--- config.mk ---
export PLATFORM = ihp-sg13g2
export DESIGN_NAME = uart_tx_scheduler
export DESIGN_NICKNAME = d
export VERILOG_FILES = /design/src/rtl/uart_tx_scheduler.sv
export SDC_FILE = /design/constraint.sdc
export NUM_CORES = 1
export LEC_CHECK = 0
export ABC_AREA = 1
export ABC_CLOCK_PERIOD_IN_PS = 3700
export BUFFER_PORTS_ARGS = -buffer_cell sg13g2_buf_2
export CORE_MARGIN = 25
export CORE_UTILIZATION = 58
export CTS_CLUSTER_SIZE = 8
export DETAILED_ROUTE_END_ITERATION = 10
export PLACE_DENSITY = 0.87
export SLEW_MARGIN = 20
export SYNTH_ARGS = -nofsm -noshare
export SYNTH_HDL_FRONTEND = slang
export SYNTH_SLANG_ARGS = --single-unit
--- constraint.sdc ---
create_clock -name clock -period 3.7 [get_ports clock]
set_clock_uncertainty 0.15 [all_clocks]
set_input_delay 0.74 -clock clock [delete_from_list [all_inputs] [get_ports clock]]
set_output_delay 0.74 -clock clock [all_outputs]
set_load 0.1 [all_outputs]
--- src/rtl/uart_tx_scheduler.sv ---
// Round-robin arbiter sharing one UART_TX among N_REQ byte producers.
// Issues a one-cycle send per grant, then blocks further grants for a frame plus gap.
module uart_tx_scheduler #(
  parameter int N_REQ        = 4,
  parameter int FRAME_CYCLES = 80,
  parameter int GAP_CYCLES   = 0
) (
  input  logic                     clock,
  input  logic                     reset,
  input  logic [N_REQ-1:0]         req,
  input  logic [8*N_REQ-1:0]       req_data,
  output logic [N_REQ-1:0]         ack,
  output logic                     tx_send,
  output logic [7:0]               tx_data,
  output logic [$clog2(N_REQ)-1:0] grant_id,
  output logic                     busy
);

  localparam int TOTAL = FRAME_CYCLES + GAP_CYCLES;
  localparam int CNT_W = $clog2(TOTAL);
  localparam int ID_W  = $clog2(N_REQ);
  localparam logic [CNT_W-1:0] CNT_LOAD = CNT_W'(TOTAL - 2);
  localparam logic [ID_W-1:0]  LAST_ID  = ID_W'(N_REQ - 1);

  typedef enum logic [1:0] {
    IDLE = 2'd0,
    SEND = 2'd1,
    WAIT = 2'd2
  } state_t;

  state_t           state_r;
  logic [ID_W-1:0]  ptr_r;
  logic [CNT_W-1:0] cnt_r;
  logic [ID_W-1:0]  win_s;
  logic             win_valid_s;

  // Winner search: first requesting index at or above ptr_r, wrapping modulo N_REQ.
  always_comb begin
    logic [ID_W:0]   sum_s;
    logic [ID_W-1:0] idx_s;
    sum_s       = '0;
    idx_s       = '0;
    win_s       = '0;
    win_valid_s = 1'b0;
    for (int i = 0; i < N_REQ; i++) begin
      sum_s = {1'b0, ptr_r} + (ID_W+1)'(i);
      if (sum_s >= (ID_W+1)'(N_REQ)) begin
        idx_s = ID_W'(sum_s - (ID_W+1)'(N_REQ));
      end else begin
        idx_s = sum_s[ID_W-1:0];
      end
      if (!win_valid_s && req[idx_s]) begin
        win_valid_s = 1'b1;
        win_s       = idx_s;
      end else begin
        win_valid_s = win_valid_s;
      end
    end
  end

  // Scheduler FSM with all outputs registered.
  always_ff @(posedge clock or negedge reset) begin
    if (!reset) begin
      state_r  <= IDLE;
      ptr_r    <= '0;
      cnt_r    <= '0;
      ack      <= '0;
      tx_send  <= 1'b0;
      tx_data  <= 8'h00;
      grant_id <= '0;
      busy     <= 1'b0;
    end else begin
      case (state_r)
        IDLE: begin
          if (win_valid_s) begin
            state_r  <= SEND;
            tx_data  <= req_data[{win_s, 3'b000} +: 8];
            grant_id <= win_s;
            ack      <= {{(N_REQ-1){1'b0}}, 1'b1} << win_s;
            tx_send  <= 1'b1;
            busy     <= 1'b1;
            ptr_r    <= (win_s == LAST_ID) ? '0 : win_s + ID_W'(1);
            cnt_r    <= CNT_LOAD;
          end else begin
            state_r <= IDLE;
          end
        end
        SEND: begin
          state_r <= WAIT;
          tx_send <= 1'b0;
          ack     <= '0;
        end
        WAIT: begin
          // busy falls on the same edge that returns to IDLE, giving TOTAL busy cycles
          if (cnt_r == '0) begin
            state_r <= IDLE;
            busy    <= 1'b0;
          end else begin
            cnt_r <= cnt_r - CNT_W'(1);
          end
        end
        default: begin
          state_r <= IDLE;
          tx_send <= 1'b0;
          ack     <= '0;
          busy    <= 1'b0;
          cnt_r   <= '0;
        end
      endcase
    end
  end

endmodule
==> results of run 1 <==
-- metal layers --
layer | wire length [um] | GRT usage | vias up
Metal5 | 0 | 0 | -
Metal4 | 86 | 0 | 0
Metal3 | 3140 | 0.0979 | 25
Metal2 | 3520 | 0.151 | 760
Metal1 | - | - | 956
-- placed cells by master (no fill, tap or decap), drive strengths merged --
master / Yosys / routed
nor2b: 14 / 14
inv: 28 / 29
nor2: 30 / 30
nand2: 72 / 72
a21o: 3 / 3
dfrbpq: 27 / 27
xnor2: 1 / 1
nand3: 25 / 25
nor3: 10 / 10
nand2b: 7 / 7
a21oi: 12 / 12
mux2: 1 / 1
o21ai: 14 / 14
xor2: 1 / 1
buf: 7 / 72
nand4: 1 / 1
-- power by group through the flow --
stage / Sequential, mW / Clock (mW) / Combinational [mW]
finish: 0.648 / 0.112 / 1.07
global route: 0.659 / 0.126 / 1.18
CTS: 0.650 / 0.115 / 1.07
detailed placement: 0.654 / 0 / 1.07
global placement: 0.651 / 0 / 1.06
floorplan: 0.884 / 0 / 0.626
-- cells in the mapped netlist --
cell      count
mux2_1        1
nor3_2        3
inv_2         3
inv_1        25
buf_2         5
buf_4         1
nand3_1      25
nand4_1       1
xnor2_1       1
nand2_1      69
buf_8         1
nor2_2        5
nor3_1        7
xor2_1        1
nor2_1       25
a21o_1        3
nor2b_2       2
a21oi_1      12
nand2_2       3
o21ai_1      14
dfrbpq_1     27
nand2b_1      7
nor2b_1      12
-- sequential cells by signal, summed over array words and instances, names as in the netlist --
signal    count
cnt_r         7
state_r       2
ack           4
grant_id      2
tx_data       8
busy          1
tx_send       1
ptr_r         2
-- worst max path at each step --
stage / from / depth (start not counted) / endpoint / slack, ns
after global placement: req[0] / 14 / tx_data[6] / 1.45
after floorplan: req[3] / 11 / tx_data[3] / 1.89
after detailed placement: req[3] / 13 / tx_data[6] / 1.45
final: req[3] / 13 / tx_data[6] / 1.64
after CTS: req[3] / 13 / tx_data[0] / 1.65
after global routing: req[2] / 13 / tx_data[0] / 1.44
-- worst min-delay path, delay by kind of cell (launching register included) --
kind / cells / cell delay (ns)
compound gates: 1 / 0.05
buf+inv: 1 / 0.03
flops: 1 / 0.18
-- layout make-up --
cell class | count | share of cell area
Clock buffer | 5 | 0.0192
Clock inverter | 1 | 0.00144
Inverter | 28 | 0.0418
Multi-Input combinational cell | 191 | 0.434
Sequential cell | 27 | 0.350
Timing Repair Buffer | 67 | 0.154
-- logic make-up (layout without fill, tap and decap cells) --
| kind of cell | Yosys count | in the layout | share of synthesized area |
|---|---|---|---|
| AND/OR/NAND/NOR | 159 | 159 | 0.411 |
| buffers and inverters | 35 | 101 | 0.0754 |
| AO/OA/AOI/OAI | 29 | 29 | 0.0856 |
| multiplexers | 1 | 1 | 0.00567 |
| XOR/XNOR | 2 | 2 | 0.00907 |
| flip-flops | 27 | 27 | 0.413 |
==> summary by stage, run 1 <==
Outcome
The run finished with clean final reports.

STA
The sum of negative setup slack is 0 ns. The share of the cycle needed by the critical path after routing is 0.556. Static timing analysis puts the maximum clock frequency at 486 MHz. The number of hold violations in the final report is 0. The number of slew-limit violations in the final report is 0.

The setup-violating endpoint count in the final report is 0. The time the final worst path needs with I/O delays and setup is 2.06 ns. The number of max-fanout violations in the final report is 0. At the pin with the least slew margin, the transition time is 0.249 ns. The final worst slack is 1.64 ns. The relative slew slack is 0.901.

Setup repair after global routing left no endpoint under its margin. On the final layout, the worst hold slack is 0.140 ns.

Die
After floorplanning, the core was sized to cover 0.00527 mm2. 54 I/O pins were placed. The initialized floorplan defines 19 standard-cell rows. The initial core utilization is 0.607. In this run the vertical extent of the chip is 124 um.

The well-tap cell count is 0. The floorplan step set the die width to 124 um. The total die area is 0.0155 mm2.

Critical path
Data on the critical path arrives at its endpoint at 1.98 ns. The cell repeated most along the worst path is nand2_1. The master of the slowest instance on the critical path is nand3_1.

The beginning of the worst register-to-register path is ptr_r[0]. Broken down by cell family, the worst path's largest delay share belongs to simple AND/OR/NAND/NOR gates. Measured in cells, the most critical reg-to-reg path has a length of 12. Of all nets on the critical path, the largest fanout is 8. By startpoint and endpoint, the worst setup path is classified as in -> reg. Data on the critical path is required at its endpoint by 3.63 ns.

The largest stage delay on the critical path is 0.26 ns. The startpoint class of the critical path is a primary input. In this run the register-to-register setup slack is 1.81 ns. The destination of the worst register-to-register timing path is tx_data[6]. The critical path contains buffers and inverters numbering 3 combined. The signal on the critical path passes through buf_2 > inv_1 > nand2_1 > nand2_1 > nor2_2 > o21ai_1 > nand3_1 > buf_1 > nor2_2 > nand2_1 > nand3_1 > nor2b_1 > nor2_1. The endpoint type of the worst setup path is a register.

Placement
Routability-driven placement finished with a final weighted congestion of 0.555. After detailed placement, the design holds a cell count of 313. Buffers placed on the I/O ports in this run total 53.

The sum of net half-perimeters after detailed placement is 5660 um. The post-placement worst setup slack is 1.45 ns. Once placement finished, the instance area stood at 0.00370 mm2.

Clock tree
The level count of the clock H-tree is 2. Clock-pin slew was measured on the worst setup and hold paths at 0.05 ns. The number of buffers added to fix hold violations after cts is 0. Counting along the longest clock path gives a buffer depth of 2. In this run, post-CTS repair resized a total of 0 instances. The number of sinks on the clock net is 27. For the worst-skew pair, the clock arrives at the later sink with an insertion delay of 0.19 ns. The root buffer cell is buf_4. The number of buffers created by CTS is 5. The number of setup buffers added after CTS is 0.

The clock tree from TritonCTS is done.

Routing
The first TritonRoute pass finished after 4 iterations. The routed wire length is 6750 um. The post-detailed-route via-to-cell ratio is 5.46.

The mean routed wirelength per cell is 21.2 um. The detailed-route DRC error count is 0. The via count of the routed design is 1741. The count of nets left with antenna violations once routing finished came out at 0. The violation count after the first detailed-route iteration is 65.

Finish
The layout has 289 filler cells. The finished layout holds 319 standard cells, fillers aside. The number of antenna diodes in the final layout is 0. The multi-input combinational cells in the finished layout cover a total of 0.00164 mm2. Summing all non-filler instances in the final layout gives an area of 0.00378 mm2.

Compared with the post-synthesis result, the final layout area differs by 18.0%. The area occupied by registers is 0.00132 mm2. For this run, the post-layout net count is 358. Of the cells placed in the final design, the portion with a size suffix greater than 1 is 0.232. For this run, the share of the core covered by cells in the final layout is 0.717.

Yosys
The gate count after technology mapping is 253. For this run, the register share of the synthesized area comes to 0.413. The share of synthesized area in the top cell type comes to 0.413. The average size of a mapped cell is 12.7 um2. The mapped netlist covers 0.00320 mm2.

Counting every net in the synthesized netlist gives 291. In this run, synthesis produced a sequential element count of 27. Yosys attributes the largest share of cell area to dfrbpq_1 (41%), nand2_1 (16%), nand3_1 (7.1%), nor2_1 (5.7%), inv_1 (4.2%).

The Yosys warning count is 1. The synthesized design spends more area on one cell type than any other, namely dfrbpq_1. The number of different library cells used by synthesis comes to 23.

Pwr
The leakage power of the design is 110 nW. The share of power burned in the clock network is 0.061. Total power for the finished layout comes to 1.83 mW. The share of total power dissipated in sequential elements is 0.354. The power spent charging and discharging nets is 0.862 mW. The worst-case IR drop observed on VDD is 5510 uV. The combinational group share of total power is 0.584.

Of the total power, the share spent switching nets is 0.471. The internal portion of the total power is 0.968 mW. The total power density per cell area is 484 mW/mm2.

Worst hold path
The depth of the worst hold-timing path is 2. The class of the most critical hold timing path is reg -> reg. The hold-critical path endpoint is grant_id[0].

The worst hold path begins at grant_id[0].

Job
The max capacitance violation total is 0.

Global routing
Across every metal layer, demand over resource in global routing totals 0.0608. The initial antenna violation count is 0. Entering global routing, the biggest net connects 9 pins.

The via count of the first global-routing pass is 1778. For this run the aggregate overflow at the end of global routing stands at 0. The first global-routing pass estimated 10800 um of wire.
Power figures use the tool's default switching activity.
==> run 2, diff against run 1 <==
--- a/config.mk
+++ b/config.mk
@@ -6,13 +6,13 @@
 export NUM_CORES = 1
 export LEC_CHECK = 0
 export ABC_AREA = 1
-export ABC_CLOCK_PERIOD_IN_PS = 3700
+export ABC_CLOCK_PERIOD_IN_PS = 2100
 export BUFFER_PORTS_ARGS = -buffer_cell sg13g2_buf_2
 export CORE_MARGIN = 25
-export CORE_UTILIZATION = 58
+export CORE_UTILIZATION = 54
 export CTS_CLUSTER_SIZE = 8
 export DETAILED_ROUTE_END_ITERATION = 10
-export PLACE_DENSITY = 0.87
+export PLACE_DENSITY = 0.82
 export SLEW_MARGIN = 20
 export SYNTH_ARGS = -nofsm -noshare
 export SYNTH_HDL_FRONTEND = slang
==> constraint.sdc (replaced) <==
create_clock -name clock -period 2.1 [get_ports clock]
set_clock_uncertainty 0.15 [all_clocks]
set_input_delay 0.42 -clock clock [delete_from_list [all_inputs] [get_ports clock]]
set_output_delay 0.42 -clock clock [all_outputs]
set_load 0.1 [all_outputs]
==> run 2 against run 1 <==
  * Sequential cell count is the same
  * Clock power grew 73%
  * Final cell count grew 0.31%
  * Worst setup slack lost 1.3 ns
  * Worst hold slack is essentially flat
  * Critical path type is now reg -> reg
  * Largest power group unchanged
  * Highest routed layer unchanged
==> summary by stage, run 2 (synthesis gave the netlist of run 1 again) <==
Critical path
Data on the critical path is required at its endpoint by 2.01 ns. For this run, the slowest stage of the critical path takes 0.23 ns. The data arrival at the endpoint of the critical path is 1.71 ns.

The critical path goes through buf_1 > buf_1 > nand2_1 > nand2_1 > nor2_1 > nand3_1 > nand2_1 > nor2b_2 > inv_2 > nor2_1 > nand2_1 > o21ai_1. STA classifies the critical path startpoint as a register. For this design, the slowest cell found on the critical path is dfrbpq_1.

The cell repeated most along the worst path is nand2_1. The critical path start-end classification is reg -> reg. The endpoint type of the worst setup path is a register. The peak fanout along the critical path is 8.

STA
The worst path meets setup with 0.293 ns of slack. For the pin with the worst max-slew slack, the measured transition is 0.249 ns. The relative slew slack is 0.901. Setup violations remaining at the end of the flow were counted as 0. Setup repair after global routing left no endpoint under its margin. The time the final worst path needs with I/O delays and setup is 1.81 ns. The upper clock frequency limit is 554 MHz. The share of the cycle needed by the critical path after routing is 0.860. The number of max-fanout violations in the final report is 0. The sum of negative setup slack is 0 ns.

The number of hold violations in the final report is 0. The worst hold slack is 0.140 ns. The number of slew-limit violations in the final report is 0.

Global routing
In the global route stage, overall resource usage came out at 0.0599. The first global-routing pass estimated 10800 um of wire. In the global route stage, Metal3 resource usage came out at 0.0997.

The total overflow left after global routing is 0. Entering global routing, the biggest net connects 9 pins. The initial antenna violation count is 0. In the global route stage, Metal4 resource usage came out at 0. The Metal2 usage in global routing is 0.145. The global routing's busiest layer is Metal2. The via count of the first global-routing pass is 1760.

Die
For this floorplan the total number of well-tap instances is 0. The die covers 0.0161 mm2. The I/O pin count is 54. For this configuration, the core starts out at a cell density of 0.584. In this run the core area contains 19 standard-cell rows. After floorplanning, the core was sized to cover 0.00548 mm2. In this run the vertical extent of the chip is 127 um. The die extent in x is 127 um.

Placement
The count of placed standard cells including taps is 314. The placer's final routability congestion estimate is 0.555. Port buffering added 53 buffers.

The HPWL after detailed placement is 5820 um. The area of placed instances is 0.00371 mm2. Prior to clock tree synthesis, the placed netlist has a worst setup slack of 0.262 ns.

Clock tree
The clock slew at the register clock pins of the worst setup and hold paths is 0.05 ns. The root buffer cell is buf_4. The clock latency reported for the late side of the worst-skew pair is 0.19 ns. The level count of the clock H-tree is 2.

Buffers inserted during clock tree synthesis total 5. The maximum clock insertion buffer count is 2. CTS saw 27 sinks.

In this run, post-CTS hold repair placed 0 buffers. The clock tree from TritonCTS is done. Once the clock tree was built, the setup fixing pass inserted 0 buffers. The number of resized instances in the post-cts repair step is 0.

Finish
The largest registers in the layout are tx_data: 8 flops, cnt_r: 7 flops, ack: 4 flops. In the final design database the tool counted 359 nets. The number of antenna diodes in the final layout is 0.

Leaving out fill and tap cells, the most frequent cells in the layout are nand2_1 (69), buf_2 (53), dfrbpq_1 (27). The library cell used most frequently in the layout, excluding fill and tap cells, is nand2_1. The number of non-filler instances in the completed layout is 320.

The area added between synthesis and finish is 18.2%. The ratio of cells with drive above 1 in the final layout is 0.231. The register with the most flip-flops is tx_data. The post-route cell area is 0.00379 mm2.

The register with the most flip-flops in the layout has 8 of them. At the end of the flow the core is filled with cells to 0.691. Counting the fill cells in the layout gives 298.

Routing
The iteration count of the initial detailed-routing pass is 4. The mean routed wirelength per cell is 21.4 um. Once detail routing completed, the nets flagged for antenna violations numbered 0. The post-detailed-route via-to-cell ratio is 5.35. The via count of the routed design is 1711.

After detailed routing, the number of remaining DRC violations is 0. The detailed router finished its first iteration with 55 violations. The routed wire length is 6860 um.

Job
Across the run, the number of max-cap violations was 0.

Outcome
The flow ran to the end, and the final reports show no timing, DRC or antenna violations.

Pwr
Summed over all cells, the static leakage comes to 122 nW. In this run the power density over the cells is 851 mW/mm2. The completed layout was analyzed and its total power is 3.22 mW. The worst ir drop on vdd is 10300 uV.

Worst hold path
The worst hold path belongs to the class reg -> reg.
run 2: cell count changes in the layout (fill, tap and decap cells not counted), sizes merged:
| cell | delta |
|---|---|
| buf | +1 |
run 2: worst paths after layout:
path	startpoint	to	slack [ns]	cells after the start
min in group asynchronous	reset	tx_send	0.31	1
worst max-delay path	ptr_r[0]	ack[1]	0.29	12
worst max register to register	ptr_r[0]	ack[1]	0.29	12
max in group asynchronous	reset	cnt_r[4]	1.19	2
worst min register to register	grant_id[0]	grant_id[0]	0.14	2
worst min-delay path	grant_id[0]	grant_id[0]	0.14	2
run 2: area by class of cell:
cell class | count | area [um2] | share of cell area
multi-input combinational | 191 | 1640 | 0.433
timing repair buffer | 68 | 590 | 0.156
clock buffer | 5 | 72.6 | 0.0192
clock inverter | 1 | 5.44 | 0.00144
sequential | 27 | 1320 | 0.349
inverter | 28 | 158 | 0.0417
run 2: power breakdown:
group,internal [mW],switching (mW)
logic,0.574,1.32
registers,1.04,0.0981
clock network,0.0895,0.104
run 2: worst max-delay path, delay by kind of cell (launching register included):
| kind | cells | cell delay, ns |
|---|---|---|
| and+or+nand+nor | 8 | 0.81 |
| buffers and inverters | 3 | 0.42 |
| DFF | 1 | 0.23 |
| AOI/OAI and AO/OA | 1 | 0.08 |
run 2: per-layer routing:
metal	wire [um]	vias up
Metal1	-	958
Metal2	3640	725
Metal3	3090	28
Metal4	133	0
Metal5	0	-
==> run 3, diff against run 2 <==
--- a/config.mk
+++ b/config.mk
@@ -12,7 +12,7 @@
 export CORE_UTILIZATION = 54
 export CTS_CLUSTER_SIZE = 8
 export DETAILED_ROUTE_END_ITERATION = 10
-export PLACE_DENSITY = 0.82
+export PLACE_DENSITY_LB_ADDON = 0.25
 export SLEW_MARGIN = 20
 export SYNTH_ARGS = -nofsm -noshare
 export SYNTH_HDL_FRONTEND = slang
==> run 3 against run 2 <==
  * Maximum frequency is 0.68% lower
  * Sequential share of layout area about the same
  * Largest power group unchanged
  * Worst setup slack got worse by 0.012 ns
  * Sequential cell count did not move
  * Highest routed layer unchanged
  * Wire length barely moved
  * Die area stayed put
==> summary by stage, run 3 (synthesis gave the netlist of run 1 again) <==
Routing
For this block, wires on Metal2 add up to 3260 um. The amount of wire on Metal3 after detailed routing is 3480 um. The via count of the routed design is 1759. The first detailed-routing pass took 4 iterations. The detailed-route DRC error count is 0. In the routed layout, each cell is associated on average with a via count of 5.50. The routed design uses 115 um of Metal4 wire.

The first routing iteration left 61 violations. The mean routed wirelength per cell is 21.4 um. In this run the remaining antenna-violating nets after routing total 0. For this block, the routed nets add up to 6860 um of wire.

Pwr
Across the VDD grid, the largest voltage drop is 11300 uV. The leakage power of the design is 122 nW. The total power density per cell area is 852 mW/mm2. The overall power consumption is 3.23 mW.

STA
The relative slew slack is 0.885. The worst hold slack is 0.150 ns. The share of the cycle needed by the critical path after routing is 0.866. The number of hold violations in the final report is 0. The upper clock frequency limit is 550 MHz.

The final worst slack is 0.281 ns. The number of max-fanout violations in the final report is 0. The number of slew-limit violations in the final report came to 0. The setup-violating endpoint count in the final report is 0.

At the pin with the least slew margin, the transition time is 0.287 ns. Counting I/O delays and the setup requirement, the final critical path takes 1.82 ns. Setup repair after global routing left no endpoint under its margin. The sum of negative setup slack is 0 ns.

Clock tree
The level count of the clock H-tree is 2. Clock-pin slew was measured on the worst setup and hold paths at 0.05 ns. The root buffer cell is buf_4. Counting along the longest clock path gives a buffer depth of 2.

The number of setup buffers added after CTS is 0. The clock latency reported for the late side of the worst-skew pair is 0.19 ns. The clock tree from TritonCTS is done. The number of sinks on the clock net is 27. The number of hold buffers added after CTS was 0.

The number of buffers created by CTS is 5. The number of resized instances in the post-cts repair step is 0.

Critical path
The destination of the worst register-to-register timing path is tx_data[6]. The required time of the worst setup path is 2.03 ns. The most critical setup path has its startpoint at ptr_r[0]. The startpoint identified for the worst register-to-register timing path is ptr_r[0]. The path depth of the worst reg2reg path is 16. The peak fanout along the critical path is 8. The setup path with the least slack is of type reg -> reg. The internal reg-to-reg setup slack is 0.28 ns.

STA classifies the critical path startpoint as a register. Data arrives at the worst endpoint at 1.75 ns. The endpoint type of the worst setup path is a register.

Die
The I/O pin count is 54. The die extent in x is 127 um. For this configuration, the core starts out at a cell density of 0.584. In this run the core area contains 19 standard-cell rows. The well-tap cell count is 0. The placeable core region is 0.00548 mm2. The die covers 0.0161 mm2. The y dimension of the die is 127 um.

Finish
The post-route cell area is 0.00379 mm2. The register with the most flip-flops in the layout has 8 of them. Leaving out fill and tap cells, the most frequent cells in the layout are nand2_1 (69), buf_2 (55), dfrbpq_1 (27).

Compared with the post-synthesis result, the final layout area differs by 18.4%. The core utilization of the finished layout is 0.691. The register with the most flip-flops is tx_data. The multi-input combinational cells in the finished layout cover a total of 0.00164 mm2. Of the cells placed in the final design, the portion with a size suffix greater than 1 is 0.238. The number of fill cells is 296. The repair_antennas step left the layout with diodes totalling 0. The commonest non-fill, non-tap cell in the layout is nand2_1. In the final layout, the registers with the most flip-flops are tx_data: 8 flops, cnt_r: 7 flops, ack: 4 flops.

The final net count is 359. The area occupied by registers is 0.00132 mm2. Excluding fillers, the count of instances in the completed layout stands at 320.

Placement
The number of I/O port buffers is 53. The sum of net half-perimeters after detailed placement is 5790 um. At the placement stage, the worst setup path has a slack of 0.226 ns.

The area of placed instances is 0.00371 mm2. The congestion estimate from routability-driven global placement came to 0.575. Once placement completed, the tool counted placed cells totaling 314.

Global routing
The via count of the first global-routing pass was 1821. The initial antenna violation count is 0. The remaining global-route overflow is 0. The overall routing resource usage is 0.0619. The largest net degree at the start of global routing is 9. The wire length of the first global-routing pass is 11200 um.

Worst hold path
The path with the worst hold slack has its endpoint at ack[0]. In this run the worst hold path is classified as reg -> reg. The hold path startpoint is ack[0]. Along the worst hold path, the cell count comes to 2.

Outcome
The run finished with clean final reports.

Job
The max capacitance violation total is 0.
==> run 3: area by class of cell <==
type,count,share of cell area
Multi-Input combinational cell,191,0.432
Sequential cell,27,0.349
Timing Repair Buffer,68,0.157
Inverter,28,0.0416
Clock buffer,5,0.0191
Clock inverter,1,0.00144
==> run 3: worst max-delay path by stage <==
stage	slack (ns)	end
2_1_floorplan	0.61	tx_data[3]
5_1_grt	0.05	tx_data[0]
3_3_place_gp	0.25	tx_data[0]
4_1_cts	0.29	tx_data[6]
6_report	0.28	tx_data[6]
3_5_place_dp	0.23	tx_data[1]
==> run 3: where the power goes <==
| part | switching (mW) | internal (mW) | total (mW) |
|---|---|---|---|
| Sequential | 0.102 | 1.04 | 1.14 |
| Clock | 0.104 | 0.0895 | 0.194 |
| Combinational | 1.31 | 0.584 | 1.89 |
| Total | 1.51 | 1.72 | 3.23 |
==> run 3: worst max-delay path, cell delays in order, from the launching register on <==
cell and delay (ns):
dfrbpq_1 0.27, inv_2 0.10, buf_1 0.11, nand2_1 0.04, nand2_1 0.09, nand2_1 0.06
nand2_1 0.10, nor2_1 0.08, nor2_1 0.05, inv_1 0.04, nand2_2 0.12, buf_2 0.15
nor2_2 0.11, nand2_1 0.09, nand3_1 0.05, nor2b_1 0.04, nor2_1 0.05
==> run 3: layer usage <==
metal,global-route usage,up-vias,share of wire
Metal4,0,0,0.017
Metal2,0.138,776,0.48
Metal1,-,953,-
Metal5,0,-,0
Metal3,0.112,30,0.51
